`src/rtl/imem_program_loader.sv`:
```
// Streams a length-prefixed byte image into instruction memory and holds the
// core in reset until the image is fully written.
module imem_program_loader #(
    parameter int          DEPTH     = 32,
    parameter logic [31:0] BASE_ADDR = 32'h0
) (
    input  logic        clk,
    input  logic        rst,
    input  logic        load_en,
    input  logic        byte_valid,
    input  logic [7:0]  byte_data,
    output logic        byte_ready,
    output logic        mem_we,
    output logic [31:0] mem_waddr,
    output logic [31:0] mem_wdata,
    output logic        busy,
    output logic        done,
    output logic        error,
    output logic        core_rst_n
);

    // Byte stream handshake: a byte transfers on any rising clk edge where
    // byte_valid and byte_ready are both 1. byte_ready depends only on the
    // registered state. The source must hold byte_data until it transfers.

    typedef enum logic [2:0] {
        S_IDLE,
        S_LEN_LO,
        S_LEN_HI,
        S_DATA,
        S_WRITE,
        S_DONE,
        S_ERR
    } state_t;

    state_t      state;
    state_t      state_nxt;
    logic        load_q;
    logic        load_rise;
    logic [15:0] len;
    logic [15:0] len_full;
    logic        len_bad;
    logic [15:0] word_idx;
    logic [1:0]  byte_idx;
    logic [31:0] word;
    logic        last_word;
    logic        accept;

    assign load_rise = load_en & ~load_q;
    assign len_full  = {byte_data, len[7:0]};
    assign len_bad   = (len_full == 16'd0) || ({16'h0, len_full} > 32'(DEPTH));
    assign last_word = (word_idx == len - 16'd1);
    assign accept    = byte_valid & byte_ready;

    always_comb begin
        state_nxt  = state;
        byte_ready = 1'b0;
        mem_we     = 1'b0;
        busy       = 1'b0;
        done       = 1'b0;
        error      = 1'b0;
        core_rst_n = 1'b1;
        case (state)
            S_IDLE: begin
                if (load_rise) state_nxt = S_LEN_LO;
            end
            S_LEN_LO: begin
                byte_ready = 1'b1;
                busy       = 1'b1;
                core_rst_n = 1'b0;
                if (byte_valid) state_nxt = S_LEN_HI;
            end
            S_LEN_HI: begin
                byte_ready = 1'b1;
                busy       = 1'b1;
                core_rst_n = 1'b0;
                if (byte_valid) state_nxt = len_bad ? S_ERR : S_DATA;
            end
            S_DATA: begin
                byte_ready = 1'b1;
                busy       = 1'b1;
                core_rst_n = 1'b0;
                if (byte_valid && byte_idx == 2'd3) state_nxt = S_WRITE;
            end
            S_WRITE: begin
                mem_we     = 1'b1;
                busy       = 1'b1;
                core_rst_n = 1'b0;
                state_nxt  = last_word ? S_DONE : S_DATA;
            end
            S_DONE: begin
                done = 1'b1;
                if (load_rise) state_nxt = S_LEN_LO;
            end
            S_ERR: begin
                error      = 1'b1;
                core_rst_n = 1'b0;
                if (load_rise) state_nxt = S_LEN_LO;
            end
            default: state_nxt = S_IDLE;
        endcase
    end

    always_ff @(posedge clk) begin
        if (!rst) begin
            state     <= S_IDLE;
            load_q    <= 1'b0;
            len       <= 16'd0;
            word_idx  <= 16'd0;
            byte_idx  <= 2'd0;
            word      <= 32'd0;
            mem_waddr <= 32'd0;
            mem_wdata <= 32'd0;
        end else begin
            state  <= state_nxt;
            load_q <= load_en;
            case (state)
                S_IDLE, S_DONE, S_ERR: begin
                    if (load_rise) begin
                        word_idx <= 16'd0;
                        byte_idx <= 2'd0;
                    end
                end
                S_LEN_LO: if (accept) len[7:0]  <= byte_data;
                S_LEN_HI: if (accept) len[15:8] <= byte_data;
                S_DATA: begin
                    if (accept) begin
                        word[{byte_idx, 3'b000} +: 8] <= byte_data;
                        byte_idx <= byte_idx + 2'd1;
                        // Address and data are captured once per word so the
                        // write port stays stable between strobes.
                        if (byte_idx == 2'd3) begin
                            mem_wdata <= {byte_data, word[23:0]};
                            mem_waddr <= BASE_ADDR + ({16'h0, word_idx} << 2);
                        end
                    end
                end
                S_WRITE: if (!last_word) word_idx <= word_idx + 16'd1;
                default: ;
            endcase
        end
    end

endmodule

```
`config.mk`:
```
export PLATFORM = asap7
export DESIGN_NAME = imem_program_loader
export DESIGN_NICKNAME = d
export VERILOG_FILES = /design/src/rtl/imem_program_loader.sv
export SDC_FILE = /design/constraint.sdc
export NUM_CORES = 1
export LEC_CHECK = 0
export ABC_AREA = 1
export BUFFER_PORTS_ARGS = -buffer_cell BUFx2_ASAP7_75t_R
export CELL_PAD_IN_SITES_DETAIL_PLACEMENT = 1
export CELL_PAD_IN_SITES_GLOBAL_PLACEMENT = 1
export CORE_MARGIN = 1.5
export CORE_UTILIZATION = 41
export CORNER = BC
export DETAILED_ROUTE_END_ITERATION = 16
export PLACE_DENSITY = 0.8
export SYNTH_ARGS = -nofsm -noshare
export SYNTH_HDL_FRONTEND = slang
export SYNTH_SLANG_ARGS = --single-unit
```
`constraint.sdc`:
```
# times in ps, capacitances in fF
create_clock -name clk -period 270 [get_ports clk]
set_clock_uncertainty 5 [all_clocks]
set_input_delay 27 -clock clk [delete_from_list [all_inputs] [get_ports clk]]
set_output_delay 27 -clock clk [all_outputs]
set_load 3 [all_outputs]
```
=== Yosys cells after proc, flatten, opt, wreduce, memory -nomap -nowiden ===
Index checks and enable logic that the tools add are counted.
Widths: inputs -> output; s select.

* Word-level logic and storage cells: 70
* Register bits: 118
* Output and inout port bits: 70
* Input port bits: 12

* Shifts and indexed selects: 2
* Bitwise gates (word level): 3
* Equality and inequality tests: 14
* Mux-type cells: 20
* Magnitude comparators: 1
* Reduce and logical (&&, ||, !) cells: 17
* $add $sub $neg: 4

{| class="wikitable"
|+ Operator list
! cell !! count
|-
| $bwmux 32 || 1
|-
| $mux 16 || 2
|-
| $pmux 16 s2 || 1
|-
| $shift 8x7->32 const A || 1
|-
| $shiftx 8x7->32 || 1
|-
| $mux 3 || 6
|-
| $add 16x1->16 const B || 1
|-
| $eq 16x16->1 || 1
|-
| $gt 16x6->1 const B || 1
|-
| $logic_not 16->1 || 1
|-
| $sub 16x1->16 const B || 1
|-
| $pmux 3 s5 || 1
|-
| $ne 2x2->1 const B || 5
|-
| $eq 3x3->1 const B || 3
|-
| $reduce_and 3->1 || 3
|-
| $neg 5->7 || 1
|-
| $eq 3x2->1 const B || 2
|-
| $mux 1 || 6
|-
| $reduce_and 2->1 || 3
|-
| $reduce_or 3->1 || 2
|-
| $reduce_or 5->1 || 1
|-
| $mux 2 || 2
|-
| $pmux 2 s2 || 1
|-
| $reduce_and 4->1 || 1
|-
| other kinds (11) || 13
|}

=== Longest topological paths before layout ===
Gate-level depths: netlist (run 1).

* Depth in word-level cells: 6
* Gate-level depth with buffers: 15
* Depth with buffers taken out: 13

=== Worst setup path before layout (run 1) ===
No wires, ideal clock.

* Kind: register to register
* Start: register len[2]
* End: register word_idx[10]
* Clock period less this slack: 277.6 ps
* Required time: 251.2 ps
* Setup time: 13.8 ps
* Data arrival time: 258.8 ps
* Setup slack: -7.6 ps
* Cell stages (with the launch flop): 15
* Buffers on the path: 1
* Path through: DFFHQNx1 > NAND2x1 > NOR2x2 > NAND2x2 > NOR2x2 > NAND2x2 > NAND2x1 > NAND2x1 > NAND2x1 > NAND2x2 > NOR3x2 > AOI21x1 > BUFx6f > NAND2x1 > AOI21x1

* Word-level cells in the longest chain between the ends: 4

{| class="wikitable"
|+ RTL lines
! item !! RTL line !! text
|-
| start, declared || 40 || <nowiki>logic [15:0] len;</nowiki>
|-
| start signal, assigned || 124 || <nowiki>S_LEN_LO: if (accept) len[7:0] <= byte_data;</nowiki>
|-
| $sub 16x1->16 || 52 || <nowiki>assign last_word = (word_idx == len - 16'd1);</nowiki>
|-
| $eq 16x16->1 || 52 ||
|-
| $ne 2x2->1 (no line) || -- ||
|-
| $reduce_and 3->1 (no line) || -- ||
|-
| end signal, assigned || 138 || <nowiki>S_WRITE: if (!last_word) word_idx <= word_idx + 16'd1;</nowiki>
|-
| end, declared || 43 || <nowiki>logic [15:0] word_idx;</nowiki>
|}

No other way between the ends.
A chain may end at the register's enable or synchronous reset.

=== Worst setup path in the final report (run 1) ===
* Start: register len[2]
* End: register word_idx[5]

The elaborated chain is that of the path after synthesis.

==> results of run 1 <==
[cell usage after synthesis, types with 4 or more instances]
| cell type | number |
|---|---|
| AO21x1 | 10 |
| NOR2x1 | 37 |
| NAND3x1 | 8 |
| AOI211x1 | 4 |
| BUFx2 | 49 |
| NAND2x1 | 133 |
| OA211x2 | 82 |
| NOR3x1 | 5 |
| AND3x1 | 17 |
| OA21x2 | 27 |
| AND2x2 | 14 |
| OR4x1 | 4 |
| AOI21x1 | 24 |
| NAND2x2 | 5 |
| XOR2x2 | 14 |
| OAI21x1 | 27 |
| DFFHQNx1 | 110 |
| INVx1 | 152 |
[through the flow]
stage / std cells / TNS (ps)
after floorplan: 753 / -53.1
after global placement: 894 / 0
after detailed placement: 894 / 0
after CTS: 922 / 0
after global routing: 939 / -36.9
final: 939 / 0
[routing by layer]
layer	wire length, um	vias to the layer above
M1	-	2479
M2	791	3333
M3	886	247
M4	146	55
M5	50	0
M6	0	0
M7	0	-
[how the worst min path moves through the flow]
| stage | to | slack, ps | cells after the start |
|---|---|---|---|
| after floorplan | load_q | 25 | 1 |
| after global placement | load_q | 40 | 2 |
| after detailed placement | load_q | 41 | 2 |
| after CTS | word[14] | 0.4 | 3 |
| after global routing | word[17] | 1 | 3 |
| final | mem_wdata[25] | 4 | 3 |
[layout make-up]
cell class	count	area (um^2)
Inverter	153	6.72
Fill cell	1450	108
Clock inverter	5	1.52
Tap cell	106	3.09
Sequential cell	110	32.1
Clock buffer	11	1.79
Tie cell	16	0.700
Multi-Input combinational cell	421	44.5
Timing Repair Buffer	117	9.58
[cells by family (layout without fill, tap and decap cells)]
logic type | count (synthesis) | in the layout
compound gates | 174 | 174
xor+xnor | 17 | 17
simple gates | 230 | 230
other cells | 1 | 16
flops | 110 | 110
buf+inv | 206 | 286
[flip-flops by register name (all words and copies together) (netlist names)]
signal     count
state          3
byte_idx       2
word_idx      16
mem_waddr     16
len           16
load_q         1
mem_wdata     32
word          24
[what timing repair did]
action,4_1_cts,5_1_grt
gates cloned,0,1
setup endpoints to repair,1,17
resized for setup,1,6
hold buffers,12,4
endpoints found under the hold margin,33,4
pin swaps,0,10
setup buffers,0,12
[critical path: cells and delay by family, from the launching register on]
family / cells / cell delay, ps
AO/OA/AOI/OAI: 4 / 44
XOR/XNOR: 1 / 29
buffers and inverters: 2 / 36
flip-flops: 1 / 48
AND/OR/NAND/NOR: 6 / 83
[power by group through the flow]
| stage | Combinational, mW | Clock, mW | Sequential, mW |
|---|---|---|---|
| floorplan | 0.876 | 0 | 0.739 |
| global placement | 0.996 | 0 | 0.741 |
| detailed placement | 1.01 | 0 | 0.741 |
| CTS | 1.01 | 0.477 | 0.716 |
| global route | 1.14 | 0.496 | 0.721 |
| finish | 1.09 | 0.474 | 0.718 |
==> flow_metrics.env, run 1 <==
export IMPL_synthesis_area_per_instance_um2=0.118
export IMPL_placeableCoreArea_um2=208
export IMPL_final_period_utilization_pct=97.7
export IMPL_post_route_cell_area_um2=100
export IMPL_synth_xor_area_share_pct=3.12
export IMPL_area_growth_syn_to_layout_pct=14.6
export IMPL_path_cells="NAND2x2 -> NOR2x2 -> BUFx3 -> AOI21x1 -> NOR2x1 -> XOR2x2 -> NOR2x1 -> OAI21x1 -> NOR3x2 -> AOI21x1 -> BUFx6f -> NAND2x1 -> AOI21x1"
export IMPL_worst_hold_path_type="input port to flop"
export IMPL_postLayoutSetupSlackWorst_ps=6.29
export IMPL_tritoncts_clock_tree="built"
export IMPL_vias=6114
export IMPL_clock_sinks=110
export IMPL_gr_usage_m2_pct=17.2
export IMPL_synth_area_um2=87.3
export IMPL_portion_of_synthesized_cell_area_occupied_by_the_leading_cell_type_pct=36.7
export IMPL_ff2ff_setup_slack_ps=6
export IMPL_cp_most_frequent_cell="AOI21x1"
export IMPL_synth_seq_cells=110
export IMPL_first_global_vias=5802
export IMPL_chipWidth_um=17.6
export IMPL_combPwrFrac_pct=47.7
export IMPL_synth_flop_cell="DFFHQNx1"
export IMPL_gp_congestion=0.542
export IMPL_maximum_number_of_pins_on_one_net_before_global_route_repair=75
export IMPL_vias_per_cell=6.51
export IMPL_die_area_um2=309
export IMPL_critical_path_reg2reg_startpoint="len[2]"
export IMPL_worst_path_fanout_max=8
export IMPL_fraction_of_the_mapped_netlist_area_in_adder_cells_pct=0
export IMPL_max_cap_violations=0
export IMPL_final_max_slew_violation_count=0
export IMPL_routedWlPerCell_um=2.00
export IMPL_outcome="finished, final reports clean"
export IMPL_dpl_worst_slack_ps=8.64
export IMPL_synth_simple_area_share_pct=25.0
export IMPL_post_route_cells_drive_above_1_share_pct=34.6
export IMPL_clk_latency_ps=54
export IMPL_timing_critical_path_from="len[2]"
export IMPL_period_minus_slack_ps=264
export IMPL_synthTopCellsByArea="DFFHQNx1 37%, NAND2x1 13%, OA211x2 11%, INVx1 7.6%, BUFx2 4.1%"
export IMPL_cts_buffers=9
export IMPL_static_leakage_power_nw=66.4
export IMPL_synth_yosys_warnings=1
export IMPL_antenna_diode_count=0
export IMPL_antenna_left=0
export IMPL_critPathMaxStageDelay_ps=48
export IMPL_cp_data_arrival_time_ps=300
export IMPL_clockBufferDepth=2
export IMPL_synth_async_sr_flop_share_pct=0
export IMPL_main_combinational_cell_family_by_area_after_synthesis="simple AND/OR/NAND/NOR gates"
export IMPL_startpoint_type="flop"
export IMPL_grt_overflow=0
export IMPL_post_dp_cell_area_um2=94.2
export IMPL_cellPowerDensity_nw_per_um2=22800
export IMPL_worst_endpoint_required_ps=306
export IMPL_sw_frac_of_total_pct=41.6
export IMPL_global_route_hottest_layer="M2"
export IMPL_crit_reg2reg_capture="word_idx[5]"
export IMPL_criticalPathCategory="flop to flop"
export IMPL_global_route_wire_length_before_repair_um=2910
export IMPL_endpoint="word_idx[5]"
export IMPL_slew_headroom_pct=54.9
export IMPL_global_route_usage_m4_pct=2.14
export IMPL_setup_violations_final=0
export IMPL_floorplan_initialDensity_pct=42.0
export IMPL_fin_util_pct=48.1
export IMPL_critPathCaptureType="flop"
export IMPL_h_tree_depth_reported_by_cts=3
export IMPL_final_hold_worst_slack_ps=3.86
export IMPL_initialDrtViolationCount=113
export IMPL_timing_fmax_ghz=3.79
export IMPL_power_internal_mw=1.33
export IMPL_synth_top_cell_by_area="DFFHQNx1"
export IMPL_top_level_ports=82
export IMPL_detail_route_drc_violations=0
export IMPL_max_rail_drop_vdd_uv=6430
export IMPL_drt_pass1_iter_count=4
export IMPL_grt_use_total_pct=7.29
export IMPL_clkTransAtPathRegs_ps=30
export IMPL_cts_root_buf="BUFx4"
export IMPL_synth_compound_area_share_pct=22.7
export IMPL_count_of_input_and_output_buffers=65
export IMPL_design_power_total_mw=2.28
export IMPL_detailed_route_wl_um=1870
export IMPL_timing_final_hold_violations=0
export IMPL_worst_path_max_delay_cell="DFFHQNx1"
export IMPL_synthCells=738
export IMPL_most_frequent_cells_in_the_layout="151 x INVx1, 130 x NAND2x1, 109 x DFFHQNx1"
export IMPL_vertical_die_dimension_um=17.6
export IMPL_ys_types=28
export IMPL_power_sequential_fraction_pct=31.5
export IMPL_post_layout_nets=840
export IMPL_row_count=53
export IMPL_timing_worst_slew_pin_value_ps=144
export IMPL_timing_hold_worst_start="byte_data[1]"
export IMPL_global_route_usage_m3_pct=14.1
export IMPL_detailedPlacementHpwl_um=1350
export IMPL_clockPowerShare_pct=20.8
export IMPL_ff2ff_path_depth=13
export IMPL_layout_cells_most_common="INVx1"
export IMPL_grt_setup_unrepaired="yes"
export IMPL_seq_area_frac_synth_pct=36.7
export IMPL_netSwitchingPower_uw=949
No activity file was read; power rests on OpenSTA's default activity.
==> inputs of run 2 (changes only) <==
--- a/config.mk
+++ b/config.mk
@@ -14,6 +14,7 @@
 export CORNER = BC
 export DETAILED_ROUTE_END_ITERATION = 16
 export PLACE_DENSITY = 0.8
+export REMOVE_ABC_BUFFERS = 1
 export SYNTH_ARGS = -nofsm -noshare
 export SYNTH_HDL_FRONTEND = slang
 export SYNTH_SLANG_ARGS = --single-unit
==> flow_metrics.env, run 2 (same netlist as run 1, synthesis figures left out) <==
export IMPL_max_rail_drop_vdd_uv=7610
export IMPL_slew_headroom_pct=68.6
export IMPL_layout_cells_most_common="INVx1"
export IMPL_cellPowerDensity_nw_per_um2=21900
export IMPL_timing_worst_slew_pin_value_ps=100
export IMPL_critical_path_top_delay_family="simple AND/OR/NAND/NOR gates"
export IMPL_maximum_number_of_pins_on_one_net_before_global_route_repair=67
export IMPL_first_global_vias=5786
export IMPL_ff_latch_area_um2=32.1
export IMPL_routedWlPerCell_um=1.84
export IMPL_cts_root_buf="BUFx4"
export IMPL_static_leakage_power_nw=65.5
export IMPL_startpoint_type="flop"
export IMPL_top_level_ports=82
export IMPL_clk_latency_ps=53
export IMPL_timing_fmax_ghz=3.81
export IMPL_detailedPlacementHpwl_um=1250
export IMPL_timing_setup_tns_ps=0
export IMPL_chipWidth_um=17.6
export IMPL_outcome="finished, final reports clean"
export IMPL_design_power_total_mw=2.18
export IMPL_cp_data_arrival_time_ps=297
export IMPL_placeableCoreArea_um2=208
export IMPL_vias_per_cell=6.32
export IMPL_floorplan_initialDensity_pct=42.0
export IMPL_grt_use_total_pct=6.86
export IMPL_max_reg_flops=32
export IMPL_clkTransAtPathRegs_ps=30
export IMPL_postLayoutSetupSlackWorst_ps=7.71
export IMPL_detail_route_drc_violations=0
export IMPL_timing_final_hold_violations=0
export IMPL_worst_endpoint_required_ps=305
export IMPL_final_period_utilization_pct=97.1
export IMPL_m3RoutedLength_um=856
export IMPL_worst_hold_path_type="input port to flop"
export IMPL_biggestRegsByFlops="mem_wdata: 32 flops, word: 24 flops"
export IMPL_dr_wl_m4_um=100
export IMPL_clockBufferDepth=2
export IMPL_criticalPathCategory="flop to flop"
export IMPL_nFillCells=1474
export IMPL_cp_buffers_inverters=2
export IMPL_vertical_die_dimension_um=17.6
export IMPL_top_register="mem_wdata"
export IMPL_cp_most_frequent_cell="NAND2x1"
export IMPL_grt_overflow=0
export IMPL_critPathMaxStageDelay_ps=47
export IMPL_clock_sinks=110
export IMPL_dpl_worst_slack_ps=8.75
export IMPL_max_cap_violations=0
export IMPL_path_cells="BUFx3 -> AND2x2 -> NAND2x1 -> NAND2x1 -> XOR2x2 -> NAND2x1 -> NOR2x1 -> NAND3x1 -> NOR3x2 -> AOI21x1 -> BUFx3 -> NAND2x1 -> AOI21x1"
export IMPL_multi_input_comb_area_um2=44.7
export IMPL_worst_path_fanout_max=5
export IMPL_final_max_slew_violation_count=0
export IMPL_tritoncts_clock_tree="built"
export IMPL_cts_buffers=9
export IMPL_detail_route_wirelength_m2_um=738
export IMPL_h_tree_depth_reported_by_cts=3
export IMPL_placed_insts=896
export IMPL_antenna_left=0
export IMPL_count_of_input_and_output_buffers=65
export IMPL_detailed_route_wl_um=1740
export IMPL_post_layout_nets=844
export IMPL_worst_path_max_delay_cell="DFFHQNx1"
export IMPL_post_route_cells_drive_above_1_share_pct=35.2
export IMPL_global_route_wire_length_before_repair_um=2770
export IMPL_critPathCaptureType="flop"
export IMPL_vias=5957
export IMPL_setup_violations_final=0
export IMPL_gp_congestion=0.543
export IMPL_most_frequent_cells_in_the_layout="149 x INVx1, 129 x NAND2x1, 110 x DFFHQNx1"
export IMPL_initialDrtViolationCount=164
export IMPL_area_growth_syn_to_layout_pct=14.2
export IMPL_drt_pass1_iter_count=4
export IMPL_fin_cells=943
export IMPL_period_minus_slack_ps=262
export IMPL_row_count=53
export IMPL_antenna_diode_count=0
export IMPL_final_hold_worst_slack_ps=2.30
export IMPL_die_area_um2=309
==> run 2: worst register-to-register path, delay by kind of cell (launching register included) <==
kind            cells  stage delay [ps]
xor+xnor            1               20
flops               1               47
compound gates      2               28
simple gates        8              104
buf+inv             2               46
==> run 2: timing repair <==
| item | CTS | global route |
|---|---|---|
| setup endpoints to repair | 0 | 16 |
| resized for setup | 0 | 11 |
| hold endpoints to repair | 33 | 6 |
| hold buffers | 16 | 3 |
| setup buffers | 0 | 11 |
==> run 2: final timing paths <==
| kind | from | end | slack [ps] | depth (start not counted) |
|---|---|---|---|---|
| worst max register to register | len[0] | word_idx[0] | 8 | 13 |
| worst max-delay path | len[0] | word_idx[0] | 8 | 13 |
| worst min register to register | word[11] | mem_wdata[11] | 44 | 2 |
| worst min-delay path | byte_data[4] | word[12] | 2 | 3 |
==> run 2: layout make-up <==
| cell class | instances | share of cell area (%) |
|---|---|---|
| Clock buffer | 9 | 0.922 |
| Clock inverter | 7 | 1.76 |
| Inverter | 153 | 6.77 |
| Multi-Input combinational cell | 421 | 44.9 |
| Sequential cell | 110 | 32.2 |
| Tap cell | 106 | 3.10 |
| Tie cell | 16 | 0.702 |
| Timing Repair Buffer | 121 | 9.68 |
==> run 2: per-stage QoR <==
| stage | cell area [um^2] | util (%) |
|---|---|---|
| floorplan | 83.8 | - |
| global placement | 94.1 | 45.3 |
| detailed placement | 94.1 | 45.3 |
| CTS | 97.9 | 47.1 |
| global route | 99.7 | 47.9 |
| finish | 99.7 | 47.9 |
==> run 2: routing by layer <==
layer,vias up,share of wire [%],global-route usage (%)
M5,0,2.5,1.77
M1,2486,-,-
M6,0,0,0
M2,3209,42,15.7
M4,61,5.8,1.74
M3,201,49,14.1
M7,-,0,0
==> run 2: where the power goes <==
group	switching (mW)	internal [mW]	leakage, nW
clock	0.259	0.115	1.53
sequential	0.0383	0.678	18.1
combinational	0.641	0.449	45.8
total	0.938	1.24	65.5
==> inputs of run 3 (changes only) <==
--- a/config.mk
+++ b/config.mk
@@ -13,6 +13,7 @@
 export CORE_UTILIZATION = 41
 export CORNER = BC
 export DETAILED_ROUTE_END_ITERATION = 16
+export HOLD_SLACK_MARGIN = 12.0
 export PLACE_DENSITY = 0.8
 export REMOVE_ABC_BUFFERS = 1
 export SYNTH_ARGS = -nofsm -noshare
==> flow_metrics.env, run 3 (same netlist as run 1, synthesis figures left out) <==
export IMPL_fin_util_pct=48.2
export IMPL_critPathCaptureType="flop"
export IMPL_post_route_cells_drive_above_1_share_pct=35.8
export IMPL_critical_path_cell_count=13
export IMPL_count_of_input_and_output_buffers=65
export IMPL_period_minus_slack_ps=262
export IMPL_detail_route_wirelength_m2_um=745
export IMPL_antenna_diode_count=0
export IMPL_max_rail_drop_vdd_uv=7620
export IMPL_outcome="finished, final reports clean"
export IMPL_area_growth_syn_to_layout_pct=14.8
export IMPL_vias_per_cell=6.35
export IMPL_routedWlPerCell_um=1.84
export IMPL_cp_buffers_inverters=2
export IMPL_first_global_vias=5849
export IMPL_most_frequent_cells_in_the_layout="149 x INVx1, 129 x NAND2x1, 110 x DFFHQNx1"
export IMPL_detail_route_drc_violations=0
export IMPL_worst_endpoint_required_ps=305
export IMPL_cp_most_frequent_cell="NAND2x1"
export IMPL_gp_congestion=0.543
export IMPL_nFillCells=1481
export IMPL_cts_buffers=9
export IMPL_worst_path_fanout_max=5
export IMPL_design_power_total_mw=2.18
export IMPL_critical_path_top_delay_family="simple AND/OR/NAND/NOR gates"
export IMPL_die_area_um2=309
export IMPL_layout_cells_most_common="INVx1"
export IMPL_chipWidth_um=17.6
export IMPL_cellPowerDensity_nw_per_um2=21800
export IMPL_cts_root_buf="BUFx4"
export IMPL_final_period_utilization_pct=97.1
export IMPL_clkTransAtPathRegs_ps=26
export IMPL_grt_overflow=0
export IMPL_tritoncts_clock_tree="built"
export IMPL_slew_headroom_pct=69.2
export IMPL_cp_data_arrival_time_ps=297
export IMPL_worst_hold_path_type="input port to flop"
export IMPL_maximum_number_of_pins_on_one_net_before_global_route_repair=67
export IMPL_vias=6029
export IMPL_path_cells="BUFx3 -> AND2x2 -> NAND2x1 -> NAND2x1 -> XOR2x2 -> NAND2x1 -> NOR2x1 -> NAND3x1 -> NOR3x2 -> AOI21x1 -> BUFx3 -> NAND2x1 -> AOI21x1"
export IMPL_placeableCoreArea_um2=208
export IMPL_post_layout_nets=851
export IMPL_initialDrtViolationCount=148
export IMPL_detailed_route_wl_um=1750
export IMPL_instance_count_along_the_most_critical_hold_path=4
export IMPL_row_count=53
export IMPL_timing_setup_tns_ps=0
export IMPL_global_route_wire_length_before_repair_um=2800
export IMPL_timing_worst_slew_pin_value_ps=98.6
export IMPL_max_reg_flops=32
export IMPL_m3RoutedLength_um=863
export IMPL_postLayoutSetupSlackWorst_ps=7.90
export IMPL_critPathMaxStageDelay_ps=47
export IMPL_timing_fmax_ghz=3.82
export IMPL_setup_violations_final=0
export IMPL_criticalPathCategory="flop to flop"
export IMPL_top_level_ports=82
export IMPL_drt_pass1_iter_count=4
export IMPL_grt_use_total_pct=6.92
export IMPL_top_register="mem_wdata"
export IMPL_antenna_left=0
export IMPL_detailedPlacementHpwl_um=1250
export IMPL_worst_path_max_delay_cell="DFFHQNx1"
export IMPL_static_leakage_power_nw=65.9
export IMPL_clock_sinks=110
export IMPL_floorplan_initialDensity_pct=42.0
export IMPL_h_tree_depth_reported_by_cts=3
export IMPL_dr_wl_m4_um=98
export IMPL_biggestRegsByFlops="mem_wdata: 32 flops, word: 24 flops"
export IMPL_dpl_worst_slack_ps=8.75
export IMPL_vertical_die_dimension_um=17.6
export IMPL_max_cap_violations=0
export IMPL_ff2ff_path_depth=13
export IMPL_clk_latency_ps=53
export IMPL_timing_final_hold_violations=0
export IMPL_startpoint_type="flop"
export IMPL_clockBufferDepth=2
export IMPL_final_max_slew_violation_count=0
==> run 3: path summary, 6_finish.rpt <==
path                start       endpoint  slack [ps]
max                len[0]    word_idx[0]           8
min          byte_data[5]       word[13]          14
max reg2reg        len[0]    word_idx[0]           8
min reg2reg      word[11]  mem_wdata[11]          44
==> run 3: area by class of cell <==
cell class	count	area (um^2)	area share, %
inverters	153	6.75	6.74
tie cells	16	0.700	0.699
repair buffers	128	10.2	10.1
clock buffers	9	0.919	0.917
flip-flops and latches	110	32.1	32.0
multi-input cells	421	44.7	44.7
well taps	106	3.09	3.09
clock inverters	7	1.75	1.75
==> run 3: through the flow <==
step | instances | hold slack [ps] | instance area (um^2)
detailed placement | 896 | 40.0 | 94.1
CTS | 938 | 13.5 | 98.7
floorplan | 700 | 24.2 | 83.8
global route | 950 | 12.3 | 100
finish | 950 | 14.4 | 100
global placement | 896 | 39.8 | 94.1
==> run 3: what timing repair did <==
| action | 4_1_cts | 5_1_grt |
|---|---|---|
| setup buffers | 0 | 11 |
| endpoints found under the setup margin | 0 | 16 |
| gates resized for setup | 0 | 11 |
| endpoints found under the hold margin | 35 | 0 |
| hold buffers | 26 | 0 |
==> run 3: per-layer routing <==
layer  share of wire [%]  global-route usage (%)
M2                    43                    15.8
M3                    49                    14.2
M4                   5.6                    1.75
M5                   2.4                    1.74
M6                     0                       0
M7                     0                       0
==> run 3: power by group <==
part           internal (mW)  leakage (nW)  switching, mW
registers              0.678          18.1         0.0383
logic                  0.449          46.3          0.642
clock network          0.115          1.53          0.260
total                   1.24          65.9          0.940
==> run 3: tightest hold or removal path, stage by stage <==
cell and delay (ps):
BUFx2 10, BUFx2 14, BUFx2 17, OA21x2 17
